[src/rtl/store_write_buffer_if.sv]
// Store-buffer bus: request side from the core, write side toward the
// 32-word data RAM, plus occupancy status.
interface store_write_buffer_if #(
    parameter int DEPTH = 4
);
    localparam int CNT_W = $clog2(DEPTH) + 1;

    logic             req_valid;
    logic             req_ready;
    logic [1:0]       req_size;
    logic [31:0]      req_addr;
    logic [31:0]      req_data;
    logic             req_err;
    logic             mem_we;
    logic             mem_ready;
    logic [4:0]       mem_addr;
    logic [31:0]      mem_wdata;
    logic [3:0]       mem_be;
    logic [CNT_W-1:0] buf_count;
    logic             buf_empty;

    // Requester / RAM side: drives stores and RAM acceptance.
    modport master (
        output req_valid, req_size, req_addr, req_data, mem_ready,
        input  req_ready, req_err, mem_we, mem_addr, mem_wdata, mem_be,
               buf_count, buf_empty
    );

    // Buffer side.
    modport slave (
        input  req_valid, req_size, req_addr, req_data, mem_ready,
        output req_ready, req_err, mem_we, mem_addr, mem_wdata, mem_be,
               buf_count, buf_empty
    );
endinterface

[src/rtl/store_write_buffer.sv]
// Store write buffer: validates and lane-encodes byte/halfword/word stores,
// queues them in a DEPTH-entry FIFO, and drains the head toward the data RAM.
module store_write_buffer #(
    parameter int DEPTH = 4
) (
    input logic              clk,
    input logic              rst_n,
    store_write_buffer_if.slave bus
);
    localparam int PTR_W = $clog2(DEPTH);
    localparam int CNT_W = PTR_W + 1;
    localparam logic [CNT_W-1:0] FULL_CNT = CNT_W'(DEPTH);

    logic [PTR_W-1:0] wr_ptr;
    logic [PTR_W-1:0] rd_ptr;
    logic [CNT_W-1:0] count;
    logic             err_q;

    logic [4:0]  addr_q  [DEPTH];
    logic [31:0] wdata_q [DEPTH];
    logic [3:0]  be_q    [DEPTH];

    logic        ready;
    logic        empty;
    logic        handshake;
    logic        legal;
    logic        push;
    logic        pop;
    logic [31:0] enc_wdata;
    logic [3:0]  enc_be;

    // Alignment and range check; reserved size is always illegal.
    function automatic logic is_legal(input logic [1:0] size, input logic [31:0] addr);
        logic ok;
        ok = (addr[31:7] == 25'd0);
        case (size)
            2'b00:   ok = ok;
            2'b01:   if (addr[0]) ok = 1'b0;
            2'b10:   if (addr[1:0] != 2'b00) ok = 1'b0;
            default: ok = 1'b0;
        endcase
        return ok;
    endfunction

    // Replicate the right-justified store data across the byte lanes.
    function automatic logic [31:0] lane_data(input logic [1:0] size, input logic [31:0] data);
        case (size)
            2'b00:   return {4{data[7:0]}};
            2'b01:   return {2{data[15:0]}};
            default: return data;
        endcase
    endfunction

    // Byte enables for the addressed lanes.
    function automatic logic [3:0] lane_be(input logic [1:0] size, input logic [1:0] lo);
        case (size)
            2'b00:   return 4'b0001 << lo;
            2'b01:   return lo[1] ? 4'b1100 : 4'b0011;
            default: return 4'b1111;
        endcase
    endfunction

    // Handshake decode; ready looks only at occupancy, never at mem_ready.
    always_comb begin
        ready     = (count < FULL_CNT);
        empty     = (count == '0);
        handshake = bus.req_valid && ready;
        legal     = is_legal(bus.req_size, bus.req_addr);
        push      = handshake && legal;
        pop       = !empty && bus.mem_ready;
        enc_wdata = lane_data(bus.req_size, bus.req_data);
        enc_be    = lane_be(bus.req_size, bus.req_addr[1:0]);
    end

    // Outputs: head entry straight from storage, forced to zero while empty.
    always_comb begin
        bus.req_ready = ready;
        bus.req_err   = err_q;
        bus.buf_count = count;
        bus.buf_empty = empty;
        bus.mem_we    = !empty;
        bus.mem_addr  = empty ? 5'd0  : addr_q[rd_ptr];
        bus.mem_wdata = empty ? 32'd0 : wdata_q[rd_ptr];
        bus.mem_be    = empty ? 4'd0  : be_q[rd_ptr];
    end

    // Entry storage, written with the encoded store at enqueue.
    always_ff @(posedge clk) begin
        if (push) begin
            addr_q[wr_ptr]  <= bus.req_addr[6:2];
            wdata_q[wr_ptr] <= enc_wdata;
            be_q[wr_ptr]    <= enc_be;
        end
    end

    // Pointers, occupancy and the one-cycle reject pulse.
    always_ff @(posedge clk or negedge rst_n) begin
        if (!rst_n) begin
            wr_ptr <= '0;
            rd_ptr <= '0;
            count  <= '0;
            err_q  <= 1'b0;
        end else begin
            if (push) wr_ptr <= wr_ptr + PTR_W'(1);
            if (pop)  rd_ptr <= rd_ptr + PTR_W'(1);
            case ({push, pop})
                2'b10:   count <= count + CNT_W'(1);
                2'b01:   count <= count - CNT_W'(1);
                default: count <= count;
            endcase
            err_q <= handshake && !legal;
        end
    end
endmodule

[src/flat_wrapper.sv]
// flat-port wrapper written by rule: the top's interface ports become plain ports
module store_write_buffer_flat 
#(
    parameter int DEPTH = 4
)
  (clk, rst_n, bus_req_valid, bus_req_size, bus_req_addr, bus_req_data, bus_mem_ready, bus_req_ready, bus_req_err, bus_mem_we, bus_mem_addr, bus_mem_wdata, bus_mem_be, bus_buf_count, bus_buf_empty);
  store_write_buffer_if #(.DEPTH(DEPTH)) bus_i ();
  input logic clk;
  input logic rst_n;
  input wire logic [$bits(bus_i.req_valid)-1:0] bus_req_valid;
  input wire logic [$bits(bus_i.req_size)-1:0] bus_req_size;
  input wire logic [$bits(bus_i.req_addr)-1:0] bus_req_addr;
  input wire logic [$bits(bus_i.req_data)-1:0] bus_req_data;
  input wire logic [$bits(bus_i.mem_ready)-1:0] bus_mem_ready;
  output wire logic [$bits(bus_i.req_ready)-1:0] bus_req_ready;
  output wire logic [$bits(bus_i.req_err)-1:0] bus_req_err;
  output wire logic [$bits(bus_i.mem_we)-1:0] bus_mem_we;
  output wire logic [$bits(bus_i.mem_addr)-1:0] bus_mem_addr;
  output wire logic [$bits(bus_i.mem_wdata)-1:0] bus_mem_wdata;
  output wire logic [$bits(bus_i.mem_be)-1:0] bus_mem_be;
  output wire logic [$bits(bus_i.buf_count)-1:0] bus_buf_count;
  output wire logic [$bits(bus_i.buf_empty)-1:0] bus_buf_empty;
  assign bus_i.req_valid = bus_req_valid;
  assign bus_i.req_size = bus_req_size;
  assign bus_i.req_addr = bus_req_addr;
  assign bus_i.req_data = bus_req_data;
  assign bus_i.mem_ready = bus_mem_ready;
  assign bus_req_ready = bus_i.req_ready;
  assign bus_req_err = bus_i.req_err;
  assign bus_mem_we = bus_i.mem_we;
  assign bus_mem_addr = bus_i.mem_addr;
  assign bus_mem_wdata = bus_i.mem_wdata;
  assign bus_mem_be = bus_i.mem_be;
  assign bus_buf_count = bus_i.buf_count;
  assign bus_buf_empty = bus_i.buf_empty;
  store_write_buffer #(.DEPTH(DEPTH)) u_core (.clk(clk), .rst_n(rst_n), .bus(bus_i));
endmodule
[config.mk]
export PLATFORM = asap7
export DESIGN_NAME = store_write_buffer_flat
export DESIGN_NICKNAME = d
export VERILOG_FILES = /design/src/rtl/store_write_buffer_if.sv /design/src/rtl/store_write_buffer.sv /design/src/flat_wrapper.sv
export SDC_FILE = /design/constraint.sdc
export NUM_CORES = 1
export LEC_CHECK = 0
export ABC_AREA = 1
export BUFFER_PORTS_ARGS = -buffer_cell BUFx2_ASAP7_75t_R
export CAP_MARGIN = 20
export CORE_UTILIZATION = 54
export CORNER = BC
export CTS_BUF_LIST = BUFx8_ASAP7_75t_R
export CTS_CLUSTER_DIAMETER = 30
export DETAILED_ROUTE_END_ITERATION = 7
export MAX_ROUTING_LAYER = M5
export PLACE_DENSITY = 0.85
export SLEW_MARGIN = 0
export SYNTH_ARGS = -nofsm -noshare
export SYNTH_HDL_FRONTEND = slang
export SYNTH_SLANG_ARGS = --single-unit
[constraint.sdc]
# times in ps, capacitances in fF
create_clock -name clk -period 260 [get_ports clk]
set_clock_uncertainty 5 [all_clocks]
set_input_delay 39 -clock clk [delete_from_list [all_inputs] [get_ports clk]]
set_output_delay 39 -clock clk [all_outputs]
set_load 3 [all_outputs]
[asap7_excerpts/config.mk]
# Some lines of asap7/config.mk
# The design's config.mk overrides what is set with ?=.
export DONT_USE_CELLS          = *x1p*_ASAP7* *xp*_ASAP7*
export DONT_USE_CELLS          += SDF* ICG*
export IO_PLACER_H             ?= M4
export IO_PLACER_V             ?= M5
export PLACE_DENSITY ?= 0.60
export MIN_ROUTING_LAYER       ?= M2
export MIN_CLK_ROUTING_LAYER   ?= M4
export MAX_ROUTING_LAYER       ?= M7
[asap7_excerpts/tech.lef]
# Some lines of asap7/lef/asap7_tech_1x_201209.lef
LAYER M2
  TYPE ROUTING ;
  DIRECTION HORIZONTAL ;
  WIDTH 0.018 ;
  PITCH 0.045 0.036 ;
END M2
LAYER M3
  TYPE ROUTING ;
  DIRECTION VERTICAL ;
  PITCH 0.036 ;
  WIDTH 0.018 ;
END M3
LAYER M4
  TYPE ROUTING ;
  DIRECTION HORIZONTAL ;
  PITCH 0.048 ;
  WIDTH 0.024 ;
END M4
LAYER M5
  TYPE ROUTING ;
  DIRECTION VERTICAL ;
  PITCH 0.048 ;
  WIDTH 0.024 ;
END M5
LAYER M6
  TYPE ROUTING ;
  DIRECTION HORIZONTAL ;
  PITCH 0.064 ;
  WIDTH 0.032 ;
END M6
LAYER M7
  TYPE ROUTING ;
  DIRECTION VERTICAL ;
  PITCH 0.064 ;
  WIDTH 0.032 ;
  TYPE ROUTING ;
  DIRECTION VERTICAL ;
END M7
# Some lines of asap7/lef/asap7sc7p5t_28_R_1x_220121a.lef
SITE asap7sc7p5t
  CLASS CORE ;
  SIZE 0.054 BY 0.270 ;
END asap7sc7p5t
[asap7_excerpts/setRC.tcl]
# Some lines of asap7/setRC.tcl
# kohm/um and fF/um, for estimates until the routed wires are extracted.
set_layer_rc -layer M2 -resistance 4.62311E-02 -capacitance 1.84542E-01
set_layer_rc -layer M3 -resistance 3.63251E-02 -capacitance 1.53955E-01
set_layer_rc -layer M4 -resistance 2.03083E-02 -capacitance 1.89434E-01
set_layer_rc -layer M5 -resistance 1.93005E-02 -capacitance 1.71593E-01
set_layer_rc -layer M6 -resistance 1.18619E-02 -capacitance 1.76146E-01
set_layer_rc -layer M7 -resistance 1.25311E-02 -capacitance 1.47030E-01
set_wire_rc -signal -resistance 3.23151E-02 -capacitance 1.73323E-01
set_wire_rc -clock -resistance 5.13971E-02 -capacitance 1.44549E-01
[asap7_excerpts/cells.lib]
/* An excerpt, not the whole library; the values are those that the flow read. Cells: for some kinds
   of gate, the type with the most total area after synthesis (run 1). Some cells of the worst setup
   path after layout (run 1) are included. Some of that path's arcs have their delay table, with
   only the index points near the path's slews and loads. The other tables are samples, cut to their
   first index points. All files have the units and conditions of the first. Everything else is left
   out. */
/* asap7/lib/NLDM/asap7sc7p5t_AO_RVT_FF_nldm_211120.lib.gz */
library (asap7sc7p5t_AO_RVT_FF_nldm_211120) {
  delay_model : table_lookup;
  capacitive_load_unit (1,ff);
  leakage_power_unit : "1pW";
  time_unit : "1ps";
  voltage_unit : "1V";
  input_threshold_pct_fall : 50;
  input_threshold_pct_rise : 50;
  nom_temperature : 0;
  nom_voltage : 0.77;
  output_threshold_pct_fall : 50;
  output_threshold_pct_rise : 50;
  slew_lower_threshold_pct_fall : 10;
  slew_lower_threshold_pct_rise : 10;
  slew_upper_threshold_pct_fall : 90;
  slew_upper_threshold_pct_rise : 90;
  operating_conditions (PVT_0P77V_0C) {
    process : 1;
    temperature : 0;
    voltage : 0.77;
  }
  lu_table_template (delay_template_7x7_x1) {
    variable_1 : input_net_transition;
    variable_2 : total_output_net_capacitance;
  }
  cell (AO21x1_ASAP7_75t_R) {
    area : 0.08748;
    leakage_power () {
      value : 82.0151;
    }
    pin (Y) {
      direction : output;
      function : "(A1 * A2) + (B)";
      timing () {
        related_pin : "A1";
        timing_sense : positive_unate;
        timing_type : combinational;
        cell_fall (delay_template_7x7_x1) {
          index_1 ("10, 20");
          index_2 ("0.72, 1.44, 2.88");
          values ( \
            "15.7496, 17.9323, 21.7202", \
            "18.6259, 20.8265, 24.6215" \
          );
        }
      }
    }
    pin (A1) {
      direction : input;
      capacitance : 0.620008;
    }
    pin (A2) {
      direction : input;
      capacitance : 0.634173;
    }
    pin (B) {
      direction : input;
      capacitance : 0.634463;
    }
  }
  cell (AOI21x1_ASAP7_75t_R) {
    area : 0.11664;
    pin (Y) {
      direction : output;
      function : "(!A1 * !B) + (!A2 * !B)";
      timing () {
        related_pin : "A2";
        timing_sense : negative_unate;
        timing_type : combinational;
        cell_rise (delay_template_7x7_x1) {
          index_1 ("10, 20, 40");
          index_2 ("1.44, 2.88, 5.76");
          values ( \
            "10.6628, 14.3608, 21.6687", \
            "12.7651, 16.7629, 24.143", \
            "15.8286, 20.4805, 28.7235" \
          );
        }
      }
    }
    pin (A1) {
      direction : input;
      capacitance : 1.23979;
    }
    pin (A2) {
      direction : input;
      capacitance : 1.08977;
    }
    pin (B) {
      direction : input;
      capacitance : 1.24162;
    }
  }
}
/* asap7/lib/NLDM/asap7sc7p5t_INVBUF_RVT_FF_nldm_220122.lib.gz */
library (asap7sc7p5t_INVBUF_RVT_FF_nldm_211120) {
  lu_table_template (delay_template_7x7_x1) {
    variable_1 : input_net_transition;
    variable_2 : total_output_net_capacitance;
  }
  cell (BUFx2_ASAP7_75t_R) {
    area : 0.0729;
    leakage_power () {
      value : 86.9786;
    }
    pin (Y) {
      direction : output;
      function : "A";
    }
    pin (A) {
      direction : input;
      capacitance : 0.577042;
    }
  }
  cell (BUFx3_ASAP7_75t_R) {
    area : 0.08748;
    pin (Y) {
      direction : output;
      function : "A";
      timing () {
        related_pin : "A";
        timing_sense : positive_unate;
        timing_type : combinational;
        cell_rise (delay_template_7x7_x1) {
          index_1 ("20, 40");
          index_2 ("2.88, 5.76, 11.52");
          values ( \
            "17.495, 20.3944, 25.6585", \
            "21.1285, 24.0605, 29.4169" \
          );
        }
      }
    }
    pin (A) {
      direction : input;
      capacitance : 0.693513;
    }
  }
  cell (INVx4_ASAP7_75t_R) {
    area : 0.08748;
    pin (Y) {
      direction : output;
      function : "!A";
      timing () {
        related_pin : "A";
        timing_sense : negative_unate;
        timing_type : combinational;
        cell_fall (delay_template_7x7_x1) {
          index_1 ("5, 10, 20");
          index_2 ("5.76, 11.52");
          values ( \
            "6.31053, 9.6692", \
            "7.83062, 11.2904", \
            "9.94438, 14.2799" \
          );
        }
      }
    }
    pin (A) {
      direction : input;
      capacitance : 2.5933;
    }
  }
}
/* asap7/lib/NLDM/asap7sc7p5t_OA_RVT_FF_nldm_211120.lib.gz */
library (asap7sc7p5t_OA_RVT_FF_nldm_211120) {
  cell (OAI21x1_ASAP7_75t_R) {
    area : 0.11664;
    leakage_power () {
      value : 91.5746;
    }
    pin (Y) {
      direction : output;
      function : "(!A1 * !A2) + (!B)";
    }
    pin (A1) {
      direction : input;
      capacitance : 1.23921;
    }
    pin (A2) {
      direction : input;
      capacitance : 1.07892;
    }
    pin (B) {
      direction : input;
      capacitance : 1.37889;
    }
  }
}
/* asap7/lib/NLDM/asap7sc7p5t_SEQ_RVT_FF_nldm_220123.lib */
library (asap7sc7p5t_SEQ_RVT_FF_nldm_220123) {
  lu_table_template (delay_template_7x7) {
    variable_1 : input_net_transition;
    variable_2 : total_output_net_capacitance;
  }
  power_lut_template (passive_power_template_7x1) {
    variable_1 : input_transition_time;
  }
  cell (DFFASRHQNx1_ASAP7_75t_R) {
    area : 0.37908;
    pin (QN) {
      direction : output;
      function : "IQN";
      timing () {
        related_pin : "CLK";
        timing_sense : non_unate;
        timing_type : rising_edge;
        cell_rise (delay_template_7x7) {
          index_1 ("10, 20");
          index_2 ("0.72, 1.44, 2.88");
          values ( \
            "38.459, 42.001, 47.8334", \
            "41.1668, 44.7092, 50.5411" \
          );
        }
      }
    }
    pin (CLK) {
      direction : input;
      capacitance : 0.503152;
    }
    pin (D) {
      direction : input;
      capacitance : 0.623429;
    }
    pin (RESETN) {
      direction : input;
      capacitance : 0.802909;
    }
    pin (SETN) {
      direction : input;
      capacitance : 1.16446;
    }
    ff (IQN,IQNN) {
      clear : "!SETN";
      clocked_on : "CLK";
      next_state : "!D";
      preset : "!RESETN";
    }
  }
  cell (DFFHQNx1_ASAP7_75t_R) {
    area : 0.2916;
    leakage_power () {
      value : 150.698;
    }
    pin (QN) {
      direction : output;
      function : "IQN";
    }
    pin (CLK) {
      direction : input;
      capacitance : 0.52201;
      internal_power () {
        when : "(!D * !QN)";
        fall_power (passive_power_template_7x1) {
          index_1 ("5, 10");
          values ( \
            "0.729938, 0.724046" \
          );
        }
      }
    }
    pin (D) {
      direction : input;
      capacitance : 0.62135;
    }
    ff (IQN,IQNN) {
      clocked_on : "CLK";
      next_state : "!D";
    }
  }
}
# Yosys cells after proc, flatten, opt, wreduce, memory -nomap -nowiden
# Memories as Yosys holds them, arrays and structs flattened.
# Index checks and enable logic that the tools add are counted.
dict set report word_totals {
  register_bits 8
  ram_bits 164
  inputBits 70
  out_inout_bits 48
  elab_cells 40
  mem_count 3
}
# memory words width rd rd_ports_with_merged_regs wr line_no
set memory_table {}
lappend memory_table {u_core.wdata_q 4 32 1 0 1 store_write_buffer.sv:20} ;# logic [31:0] wdata_q [DEPTH];
lappend memory_table {u_core.addr_q 4 5 1 0 1 store_write_buffer.sv:19} ;# logic [4:0] addr_q [DEPTH];
lappend memory_table {u_core.be_q 4 4 1 0 1 store_write_buffer.sv:21} ;# logic [3:0] be_q [DEPTH];
dict set report classes {
  add_sub_neg 4
  n_lt_le_gt_ge 1
  eq_ne 4
  n_shift 1
  muxes 12
  reduce_logical 11
}
# cell count
set ops {}
lappend ops {{$pmux W32 S2} 1}
lappend ops {{$mux W32} 1}
lappend ops {{$logic_not A25 Y1} 1}
lappend ops {{$mux W4} 2}
lappend ops {{$pmux W4 S2} 1}
lappend ops {{$pmux W3 S2} 1}
lappend ops {{$mux W5} 1}
lappend ops {{$add A2 B1 Y2 const B} 2}
lappend ops {{$eq A2 B1 Y1 const B} 2}
lappend ops {{$eq A2 B2 Y1 const B} 2}
lappend ops {{$logic_and A1 B1 Y1} 4}
lappend ops {{$mux W1} 4}
lappend ops {{$reduce_bool A2 Y1} 2}
lappend ops {{$shl A1 B2 Y4 const A} 1}
lappend ops {{$add A3 B1 Y3 const B} 1}
lappend ops {{$logic_not A3 Y1} 1}
lappend ops {{$lt A3 B3 Y1 const B} 1}
lappend ops {{$pmux W1 S3} 1}
lappend ops {{$sub A3 B1 Y3 const B} 1}
lappend ops {{$logic_not A1 Y1} 2}
lappend ops {{$logic_not A2 Y1} 1}

# Depth between registers and ports, before layout
# Gate-level depths: netlist (run 1).
dict set report logic_depth {
  word_depth 6
  depth_mapped 12
  depth_no_buf 9
}

# Worst setup path after synthesis (run 1)
# No wires, ideal clock.
dict set report synth_timing {
  path_type {input to register}
  startpoint {in bus_req_size[0]}
  endpoint {mem u_core.wdata_q[1][31]}
  setup_time_ps 14.9
  t_arrival_ps 197.5
  required_ps 240.1
  path_slack_ps 42.7
  stages 12
  n_path_buf 3
  cell_sequence {BUFx6f -> NAND2x2 -> NAND2x2 -> NOR2x2 -> NAND2x2 -> NOR3x2 -> NAND2x2 -> INVx6 -> BUFx12f -> BUFx6f -> AO21x1 -> OAI21x1}
}
dict set report synth_via {
  elab_chain_cells 5
}
# element line_no
set synth_lines {}
lappend synth_lines {{start: declaration} flat_wrapper.sv:11} ;# input wire logic [$bits(bus_i.req_size)-1:0] bus_req_size;
lappend synth_lines {{$eq A2 B2 Y1 (tied with other cells)} store_write_buffer.sv:36} ;# case (size)
lappend synth_lines {{$pmux W1 S3} store_write_buffer.sv:36}
lappend synth_lines {{$logic_and A1 B1 Y1} store_write_buffer.sv:69} ;# push = handshake && legal;
lappend synth_lines {{$mux W1} store_write_buffer.sv:89} ;# if (push) begin
lappend synth_lines {{$mux W1 (implied by the code)} store_write_buffer.sv:91} ;# wdata_q[wr_ptr] <= enc_wdata;
lappend synth_lines {{end: declaration} store_write_buffer.sv:20}
# Parallel ways exist; a longest one is shown, timed or not.

# Final worst setup path (run 1)
dict set report layout_timing {
  startpoint {reg u_core.rd_ptr[1]}
  endpoint {out bus_mem_wdata[28]}
}
dict set report layout_via {
  elab_chain_cells 2
}
# element line_no
set layout_lines {}
lappend layout_lines {{start: declaration} store_write_buffer.sv:15} ;# logic [PTR_W-1:0] rd_ptr;
lappend layout_lines {{start signal: assignment} store_write_buffer.sv:105} ;# if (pop) rd_ptr <= rd_ptr + PTR_W'(1);
lappend layout_lines {{$mem_v2 Z4 W32} n/a}
lappend layout_lines {{$mux W32} store_write_buffer.sv:83} ;# bus.mem_wdata = empty ? 32'd0 : wdata_q[rd_ptr];
lappend layout_lines {{end: declaration} flat_wrapper.sv:19} ;# output wire logic [$bits(bus_i.mem_wdata)-1:0] bus_mem_wdata;
# Every way passes these cells.

# Cells and area after synthesis (run 1), for the excerpt's cell types
# cell_type count area_um2
set synth_cell_usage {}
lappend synth_cell_usage {DFFHQNx1 164 47.822}
lappend synth_cell_usage {AO21x1 329 28.781}
lappend synth_cell_usage {OAI21x1 171 19.945}
lappend synth_cell_usage {AOI21x1 42 4.899}
lappend synth_cell_usage {BUFx2 52 3.791}
lappend synth_cell_usage {DFFASRHQNx1 8 3.033}
lappend synth_cell_usage {BUFx3 16 1.400}
lappend synth_cell_usage {{types not in the excerpt (19)} 174 16.592}
lappend synth_cell_usage {{all cells} 956 126.263}

# Slew, load and delay along the final worst setup path (run 1)
# Extracted parasitics: loads include the wires, and delays are computed at the effective capacitance, not at the whole load.
dict set report layout_path_start {
  path_type {register to output}
  launch_clock_arrival_ps 48.9
}
# cell_type pins edge_in_out wire_delay_in_ps input_transition_ps fanout load_fF cell_delay_ps
set layout_arcs {}
lappend layout_arcs {DFFASRHQNx1 CLK->QN rise->rise 0.0 15.1 1 1.41 43.2}
lappend layout_arcs {BUFx6f A->Y rise->rise 0.1 18.1 4 7.09 16.8}
lappend layout_arcs {INVx4 A->Y rise->fall 0.9 11.5 6 11.46 10.9}
lappend layout_arcs {BUFx12f A->Y fall->fall 0.7 18.3 24 19.49 17.6}
lappend layout_arcs {AO21x1 A1->Y fall->fall 2.9 17.8 1 1.36 19.9}
lappend layout_arcs {AO21x1 B->Y fall->fall 0.2 11.2 1 1.68 19.1}
lappend layout_arcs {AOI21x1 A2->Y fall->rise 0.3 12.9 1 1.99 12.6}
lappend layout_arcs {BUFx3 A->Y rise->rise 0.3 25.5 1 3.27 18.7}
dict set report layout_capture {
  t_arrival_ps 213.5
  required_ps 216.0
  path_slack_ps 2.5
}

==> results of run 1 <==
## critical path, stage by stage (launching register included)
cell         delay [ps]
DFFASRHQNx1          43
BUFx6f               17
INVx4                11
BUFx12f              18
AO21x1               20
AO21x1               19
AOI21x1              13
BUFx3                19
## synth_stat cells (all sizes together)
master | n | area share (%)
AO21 | 329 | 23
OAI21 | 171 | 16
DFFHQN | 164 | 38
BUF | 86 | 6.4
INV | 45 | 1.6
AOI21 | 42 | 3.9
NAND2 | 38 | 3.0
NOR2 | 26 | 1.8
OA21 | 19 | 1.5
AND2 | 8 | 0.55
DFFASRHQN | 8 | 2.4
OA211 | 8 | 0.74
XOR2 | 4 | 0.51
NAND3 | 3 | 0.48
NOR3 | 2 | 0.36
AND3 | 1 | 0.069
TIEHI | 1 | 0.035
XNOR2 | 1 | 0.13
## path summary, 6_finish.rpt
path	endpoint	slack [ps]	start	cells past startpoint
worst max-delay path	bus_mem_wdata[28]	2	u_core.rd_ptr[1]	7
worst min-delay path	u_core.bus.buf_count[0]	3	rst_n	3
worst max register to register	u_core.wdata_q[0][28]	27	u_core.bus.buf_count[2]	7
worst min register to register	u_core.be_q[1][2]	38	u_core.be_q[1][2]	2
max in group asynchronous	u_core.wr_ptr[1]	233	rst_n	3
min in group clk	u_core.addr_q[3][0]	5	bus_req_addr[2]	3
## power by group through the flow
stage / clock (mW) / sequential (mW) / combinational (mW)
floorplan: 0 / 1.06 / 1.32
global placement: 0 / 1.06 / 1.74
detailed placement: 0 / 1.06 / 1.75
CTS: 0.828 / 1.02 / 1.80
global route: 0.857 / 1.02 / 1.91
finish: 0.832 / 1.02 / 1.84
## logic make-up after synthesis
group / Yosys count
flip-flops: 172
AND/OR/NAND/NOR: 78
buffers and inverters: 131
AO/OA/AOI/OAI: 569
other: 1
XOR/XNOR: 5
## area by class of cell
type / instances / area, µm² / area share (%)
Multi-Input combinational cell: 652 / 65.3 / 45.8
Clock buffer: 17 / 2.97 / 2.09
Tie cell: 8 / 0.350 / 0.245
Timing Repair Buffer: 162 / 14.4 / 10.1
Clock inverter: 15 / 3.35 / 2.35
Sequential cell: 172 / 50.9 / 35.7
Tap cell: 112 / 3.27 / 2.29
Inverter: 45 / 2.08 / 1.46
## flip-flops by register name, indices dropped and copies added, names as in the netlist
signal                count
u_core.be_q              16
u_core.bus.req_err        1
u_core.wdata_q          128
u_core.wr_ptr             2
u_core.bus.buf_count      3
u_core.rd_ptr             2
u_core.addr_q            20
## what timing repair did
item	4_1_cts	5_1_grt
pin swaps	0	1
endpoints found under the hold margin	8	0
hold buffers	2	0
setup endpoints to repair	40	41
setup buffers	3	1
gates resized for setup	11	17
cloned	2	0
## routing by layer
layer | track usage, % | wire length, µm | vias up
M7 | - | 0 | -
M6 | - | 0 | 0
M5 | 2.20 | 59 | 0
M4 | 3.52 | 412 | 82
M3 | 24.7 | 1480 | 739
M2 | 27.5 | 993 | 5096
M1 | - | - | 3524
==> impl_metrics.py, run 1 <==
metrics = {
    "status": {
        "outcome": "complete, no violations",
    },
    "routing": {
        "drt_wl_total_mm": 2.95,
        "wl_per_cell_um": 2.49,
        "ant_nets": 0,
        "post-route-drc-count": 0,
        "vias": 9441,
        "drt_iter0_drc": 175,
        "first_pass_iters": 4,
        "viasPerCell": 7.98,
    },
    "place": {
        "dpl.cell_count": 1143,
        "post-dp-hpwl_mm": 1.92,
        "place_ws_ps": 7.25,
        "placed_area_um2": 135,
        "numPortBuffers": 117,
        "gp_congestion": 0.592,
    },
    "cts": {
        "clk-insertion-delay-late_ps": 49,
        "cts_tree": "done",
        "clk_pin_slew_worst_paths_ps": 16,
        "clk_path_buf_depth": 2,
        "root_buffer": "BUFx8",
        "htreeDepth": 4,
        "cts.sinks": 172,
        "numCtsBuffers": 17,
    },
    "global_routing": {
        "grt_pass1_vias": 8941,
        "grt_first_pass_wirelength_mm": 4.59,
        "grt_max_degree": 59,
        "overflow": 0,
        "track_usage_pct": 15.5,
    },
    "power": {
        "internal_power_mw": 2.19,
        "power_frac_comb_pct": 49.9,
        "swShare_pct": 40.7,
        "seqPwrFrac_pct": 27.5,
        "switchingPower_mw": 1.50,
        "leakage_nw": 90.5,
        "p_clk_share_pct": 22.6,
        "total_power_mw": 3.69,
        "vdd_drop_max_uv": 11000,
        "power.density_mw_per_mm2": 25900,
    },
    "final_layout": {
        "drive_gt1_share_pct": 23.2,
        "antenna_cells": 0,
        "post-route-util_pct": 61.9,
        "n_fill_cell": 1158,
        "final_area_um2": 143,
        "fin_cells": 1183,
        "syn2layout_area_growth_pct": 12.9,
        "nNetsFinal": 1128,
        "final_cell_mix": "AO21x1 (329), OAI21x1 (171), DFFHQNx1 (164)",
        "layout_commonest_cell": "AO21x1",
    },
    "worst_setup_path": {
        "cp-start-kind": "flip-flop",
        "crit_arrival_ps": 214,
        "worst-endpoint-required_ps": 216,
        "path_max_fanout": 24,
        "crit_type": "reg -> out",
        "setup.worst_path.end_class": "output port",
    },
    "timing": {
        "finalMaxSlewViolations": 0,
        "final_hold_viol_count": 0,
        "setup-tns-final_ps": 0,
        "fin_crit_ps": 258,
        "max_slew_margin_pct": 72.6,
        "rsz0062_at_grt": "yes",
        "layout_setup_ws_ps": 2.46,
        "worst_pin_slew_ps": 87.6,
        "setup_violations": 0,
        "hold_slack_ps": 2.58,
        "fin_crit_sh_pct": 99.1,
        "max_freq_ghz": 3.88,
    },
    "synthesis": {
        "ys_ff_latch": 172,
        "yosys.area_share.simple_pct": 6.32,
        "ys_seq_area_share_pct": 40.3,
        "avgSynthCellArea_um2": 0.132,
        "synth_compound_area_share_pct": 44.7,
        "ys.warnings.count": 1,
        "synthAdderAreaFrac_pct": 0,
        "synthXorXnorAreaFrac_pct": 0.635,
        "synth_cell_types": 26,
        "synthCells": 956,
        "synth_comb_area_leader": "compound AO/OA/AOI/OAI gates",
        "syn-cell-area_um2": 126,
    },
    "floorplanning": {
        "die_x_um": 17.3,
        "io_pins": 118,
        "num_rows": 56,
        "core_um2": 230,
        "die_area_um2": 299,
        "die_h_um": 17.3,
        "initial_core_util_pct": 54.8,
    },
    "job": {
        "maxCapViolations": 0,
    },
    "worst_hold_path": {
        "hold_class": "in -> async",
    },
}
Note: power is estimated with default switching activity, not from simulation.
==> inputs of run 2 (changes only) <==
--- a/config.mk
+++ b/config.mk
@@ -8,13 +8,13 @@
 export ABC_AREA = 1
 export BUFFER_PORTS_ARGS = -buffer_cell BUFx2_ASAP7_75t_R
 export CAP_MARGIN = 20
-export CORE_UTILIZATION = 54
+export CORE_UTILIZATION = 60
 export CORNER = BC
 export CTS_BUF_LIST = BUFx8_ASAP7_75t_R
 export CTS_CLUSTER_DIAMETER = 30
 export DETAILED_ROUTE_END_ITERATION = 7
 export MAX_ROUTING_LAYER = M5
-export PLACE_DENSITY = 0.85
+export PLACE_DENSITY = 0.92
 export SLEW_MARGIN = 0
 export SYNTH_ARGS = -nofsm -noshare
 export SYNTH_HDL_FRONTEND = slang
==> run 2 against run 1 <==
Largest power group unchanged. Via count grew 0.80%. Routed wire length unchanged. Die area down 8.9%. The flow now finishes with violations (setup timing).
==> impl_metrics.py, run 2 (synthesized netlist as in run 1, its figures left out) <==
metrics = {
    "timing": {
        "finalMaxSlewViolations": 0,
        "final_hold_viol_count": 0,
        "max_freq_ghz": 3.76,
        "hold_slack_ps": 3.24,
        "worst_pin_slew_ps": 93.0,
        "fin_crit_ps": 266,
        "layout_setup_ws_ps": -6.10,
        "setup_violations": 7,
        "max_slew_margin_pct": 71.0,
        "rsz0062_at_grt": "yes",
        "fin_crit_sh_pct": 102,
    },
    "final_layout": {
        "post-route-util_pct": 68.5,
        "n_fill_cell": 962,
        "nNetsFinal": 1130,
        "regArea_um2": 50.9,
        "multi_input_area_um2": 65.4,
        "regMostFlops": "u_core.wdata_q",
        "syn2layout_area_growth_pct": 12.3,
        "final_cell_mix": "AO21x1 (329), OAI21x1 (171), DFFHQNx1 (164)",
        "drive_gt1_share_pct": 23.2,
        "antenna_cells": 0,
        "reg.largest.list": "u_core.wdata_q (128), u_core.addr_q (20), u_core.be_q (16)",
        "layout_commonest_cell": "AO21x1",
        "largest_register_ff_count": 128,
    },
    "worst_setup_path": {
        "crit_arrival_ps": 222,
        "crit_type": "reg -> out",
        "cp-start-kind": "flip-flop",
        "path_max_fanout": 30,
        "worst-endpoint-required_ps": 216,
        "setup.worst_path.end_class": "output port",
    },
    "cts": {
        "root_buffer": "BUFx8",
        "numCtsBuffers": 17,
        "htreeDepth": 4,
        "clk_pin_slew_worst_paths_ps": 16,
        "cts.sinks": 172,
        "cts_tree": "done",
        "clk_path_buf_depth": 2,
        "clk-insertion-delay-late_ps": 49,
    },
    "place": {
        "numPortBuffers": 117,
        "post-dp-hpwl_mm": 1.88,
        "gp_congestion": 0.587,
    },
    "status": {
        "violations": "setup timing",
        "outcome": "finished with violations",
    },
    "floorplanning": {
        "die_x_um": 16.5,
        "die_area_um2": 272,
        "num_rows": 53,
        "io_pins": 118,
        "initial_core_util_pct": 61.0,
        "die_h_um": 16.5,
        "core_um2": 207,
    },
    "routing": {
        "first_pass_iters": 4,
        "drt_wl_total_mm": 2.95,
        "vias": 9517,
        "drt_iter0_drc": 239,
        "wl_m3_mm": 1.46,
        "viasPerCell": 8.07,
        "maxUsedRoutingLayer": "M5",
        "ant_nets": 0,
        "wl_m4_um": 454,
        "wl_m2_um": 949,
        "post-route-drc-count": 0,
        "wl_per_cell_um": 2.50,
    },
    "job": {
        "maxCapViolations": 0,
    },
    "global_routing": {
        "grt_first_pass_wirelength_mm": 4.47,
        "grt_max_degree": 50,
        "grt_pass1_vias": 8834,
        "overflow": 0,
        "track_usage_pct": 16.9,
    },
    "worst_hold_path": {
        "hold_class": "in -> async",
    },
    "power": {
        "power.density_mw_per_mm2": 26300,
        "vdd_drop_max_uv": 8900,
        "leakage_nw": 90.5,
    },
}
-- run 2: report_power, final --
group	total [mW]	switching [mW]	internal, mW
sequential	1.02	0.0153	1.01
clock	0.738	0.395	0.343
combinational	1.96	1.05	0.918
total	3.72	1.46	2.27
-- run 2: worst max-delay path: stages (launching register included) --
cell	delay, ps
DFFASRHQNx1	51
INVx3	14
BUFx12f	19
AO21x1	23
AO21x1	19
AOI21x1	11
BUFx3	18
-- run 2: final cells by class --
class	instances	area share, %
tap	106	2.18
timing repair buffer	164	10.9
clock buffer	18	2.22
sequential	172	35.9
clock inverter	14	0.967
tie	8	0.247
multi-input combinational	652	46.1
inverter	45	1.49
-- run 2: path summary, 6_finish.rpt --
path | cells past startpoint | from | slack [ps] | endpoint
max | 6 | u_core.rd_ptr[0] | -6 | bus_mem_be[3]
min | 3 | rst_n | 3 | u_core.bus.buf_count[2]
max reg2reg | 6 | u_core.bus.buf_count[2] | 39 | u_core.wdata_q[2][0]
min reg2reg | 2 | u_core.wdata_q[2][24] | 38 | u_core.wdata_q[2][24]
max in group asynchronous | 3 | rst_n | 231 | u_core.wr_ptr[1]
min in group clk | 3 | bus_req_addr[6] | 7 | u_core.addr_q[2][4]
-- run 2: per-stage QoR --
stage / power (mW) / cell area (µm²) / setup TNS, ps / setup slack (ps) / std cells
2_1_floorplan: 2.38 / 127 / 0 / 42.7 / 963
3_3_place_gp: 2.81 / 134 / 0 / 18.3 / 1131
3_5_place_dp: 2.82 / 134 / 0 / 16.8 / 1131
4_1_cts: 3.58 / 140 / -9.05 / -2.16 / 1168
5_1_grt: 3.81 / 142 / -53.6 / -7.10 / 1179
6_report: 3.72 / 142 / -14.6 / -6.10 / 1179
-- run 2: repair_timing --
action / CTS / global route
endpoints found under the hold margin: 8 / 0
cloned: 1 / 4
hold buffers: 2 / 0
endpoints found under the setup margin: 41 / 41
setup buffers: 2 / 7
pin swaps: 0 / 2
gates resized for setup: 8 / 22
-- run 2: routing by layer --
metal  vias up  global-route usage (%)
M1        3528                       -
M2        5031                    30.7
M3         868                    26.7
M4          90                    2.77
M5           0                    3.02
M6           0                       -
M7           -                       -
==> inputs of run 3 (changes only) <==
--- a/config.mk
+++ b/config.mk
@@ -15,6 +15,7 @@
 export DETAILED_ROUTE_END_ITERATION = 7
 export MAX_ROUTING_LAYER = M5
 export PLACE_DENSITY = 0.92
+export RECOVER_POWER = 25
 export SLEW_MARGIN = 0
 export SYNTH_ARGS = -nofsm -noshare
 export SYNTH_HDL_FRONTEND = slang
==> run 3 against run 2 <==
The flow still finishes with violations (setup timing). Die area is the same. Fmax is essentially flat. Flip-flop and latch count is the same. Cell area is essentially flat. Non-clock buffer count is the same. Count of clock-buffer cells in the layout is the same. Power is essentially flat. Cell count is the same. Hold slack is the same. Critical path type unchanged.
==> impl_metrics.py, run 3 (synthesized netlist as in run 1, its figures left out) <==
metrics = {
    "cts": {
        "numCtsBuffers": 17,
        "htreeDepth": 4,
        "cts_tree": "done",
        "clk_pin_slew_worst_paths_ps": 16,
        "clk_path_buf_depth": 2,
        "cts.sinks": 172,
        "clk-insertion-delay-late_ps": 49,
        "root_buffer": "BUFx8",
    },
    "timing": {
        "fin_crit_sh_pct": 102,
        "final_hold_viol_count": 0,
        "worst_pin_slew_ps": 93.0,
        "layout_setup_ws_ps": -6.10,
        "rsz0062_at_grt": "yes",
        "setup-tns-final_ps": -14.6,
        "fin_crit_ps": 266,
        "max_slew_margin_pct": 71.0,
        "setup_violations": 7,
        "finalMaxSlewViolations": 0,
        "max_freq_ghz": 3.76,
    },
    "final_layout": {
        "layout_commonest_cell": "AO21x1",
        "fin_cells": 1179,
        "drive_gt1_share_pct": 23.1,
        "syn2layout_area_growth_pct": 12.3,
        "regMostFlops": "u_core.wdata_q",
        "final_cell_mix": "AO21x1 (329), OAI21x1 (171), DFFHQNx1 (164)",
        "reg.largest.list": "u_core.wdata_q (128), u_core.addr_q (20), u_core.be_q (16)",
        "largest_register_ff_count": 128,
        "nNetsFinal": 1130,
        "n_fill_cell": 963,
        "antenna_cells": 0,
    },
    "power": {
        "total_power_mw": 3.72,
        "swShare_pct": 39.1,
        "p_clk_share_pct": 19.8,
        "internal_power_mw": 2.27,
        "power.density_mw_per_mm2": 26300,
        "leakage_nw": 90.4,
        "vdd_drop_max_uv": 8900,
        "seqPwrFrac_pct": 27.5,
        "power_frac_comb_pct": 52.7,
        "switchingPower_mw": 1.46,
    },
    "status": {
        "outcome": "finished with violations",
        "violations": "setup timing",
    },
    "routing": {
        "wl_m3_mm": 1.46,
        "post-route-drc-count": 0,
        "first_pass_iters": 4,
        "vias": 9517,
        "ant_nets": 0,
        "wl_m2_um": 949,
        "drt_iter0_drc": 239,
        "viasPerCell": 8.07,
        "drt_wl_total_mm": 2.95,
        "wl_per_cell_um": 2.50,
        "wl_m4_um": 454,
    },
    "worst_setup_path": {
        "crit_arrival_ps": 222,
        "path_max_fanout": 30,
        "cp-start-kind": "flip-flop",
        "startpoint": "u_core.rd_ptr[0]",
        "crit_type": "reg -> out",
        "r2r_cells": 6,
        "reg2reg_from": "u_core.bus.buf_count[2]",
        "worst-endpoint-required_ps": 216,
        "setup.worst_path.end_class": "output port",
    },
    "global_routing": {
        "grt_first_pass_wirelength_mm": 4.47,
        "grt_max_degree": 50,
        "track_usage_pct": 16.9,
        "grt_pass1_vias": 8834,
        "overflow": 0,
    },
    "floorplanning": {
        "die_h_um": 16.5,
        "initial_core_util_pct": 61.0,
        "core_um2": 207,
        "die_x_um": 16.5,
        "io_pins": 118,
        "die_area_um2": 272,
        "num_rows": 53,
    },
    "place": {
        "post-dp-hpwl_mm": 1.88,
        "dpl.cell_count": 1131,
        "numPortBuffers": 117,
        "gp_congestion": 0.587,
    },
    "worst_hold_path": {
        "hold_class": "in -> async",
    },
    "job": {
        "maxCapViolations": 0,
    },
}
## run 3: cell types whose count changed in the layout (fill, tap and decap cells not counted)
cell     change
NAND2x1      +1
NAND2x2      -1
## run 3: what timing repair did
action	in CTS	in global routing
hold buffers	2	0
cloned	1	4
endpoints found under the setup margin	41	41
hold endpoints to repair	8	0
gates resized for setup	8	22
pin swaps	0	2
setup buffers	2	7
## run 3: final timing paths
path,end,slack [ps]
worst max-delay path,bus_mem_be[3],-6
worst min-delay path,u_core.bus.buf_count[2],3
worst max register to register,u_core.wdata_q[2][0],29
worst min register to register,u_core.wdata_q[2][24],38
max in group asynchronous,u_core.wr_ptr[1],231
min in group clk,u_core.addr_q[2][4],7
## run 3: metrics by stage
| stage | utilization [%] | cell area [µm²] | hold slack, ps | setup WS, ps |
|---|---|---|---|---|
| floorplan | - | 127 | 17.1 | 42.7 |
| global placement | 64.9 | 134 | 37.1 | 18.3 |
| detailed placement | 64.9 | 134 | 37.6 | 16.8 |
| CTS | 67.6 | 140 | 3.57 | -2.16 |
| global route | 68.4 | 142 | 3.96 | -7.10 |
| finish | 68.4 | 142 | 3.24 | -6.10 |
## run 3: cell type report
cell class | instances | area [µm²] | share of cell area [%]
timing repair buffer | 164 | 15.5 | 10.9
clock inverter | 14 | 1.37 | 0.967
multi-input combinational | 652 | 65.3 | 46.1
inverter | 45 | 2.11 | 1.49
sequential | 172 | 50.9 | 35.9
tap | 106 | 3.09 | 2.18
clock buffer | 18 | 3.15 | 2.22
tie | 8 | 0.350 | 0.247
## run 3: power groups by stage
stage	registers, mW	logic, mW	clock network [mW]
2_1_floorplan	1.06	1.32	0
3_3_place_gp	1.06	1.75	0
3_5_place_dp	1.06	1.76	0
4_1_cts	1.03	1.82	0.732
5_1_grt	1.02	2.03	0.761
6_report	1.02	1.96	0.738
## run 3: per-layer routing
layer  GRT usage (%)  vias to the layer above  share of wire [%]
M1                 -                     3528                  -
M2              30.7                     5031                 32
M3              26.7                      868                 49
M4              2.77                       90                 15
M5              3.02                        0                2.9
M6                 -                        0                  0
M7                 -                        -                  0
## run 3: worst max-delay path: stages, from the launching register on
cell	delay (ps)
DFFASRHQNx1	51
INVx3	14
BUFx12f	19
AO21x1	23
AO21x1	19
AOI21x1	11
BUFx3	18
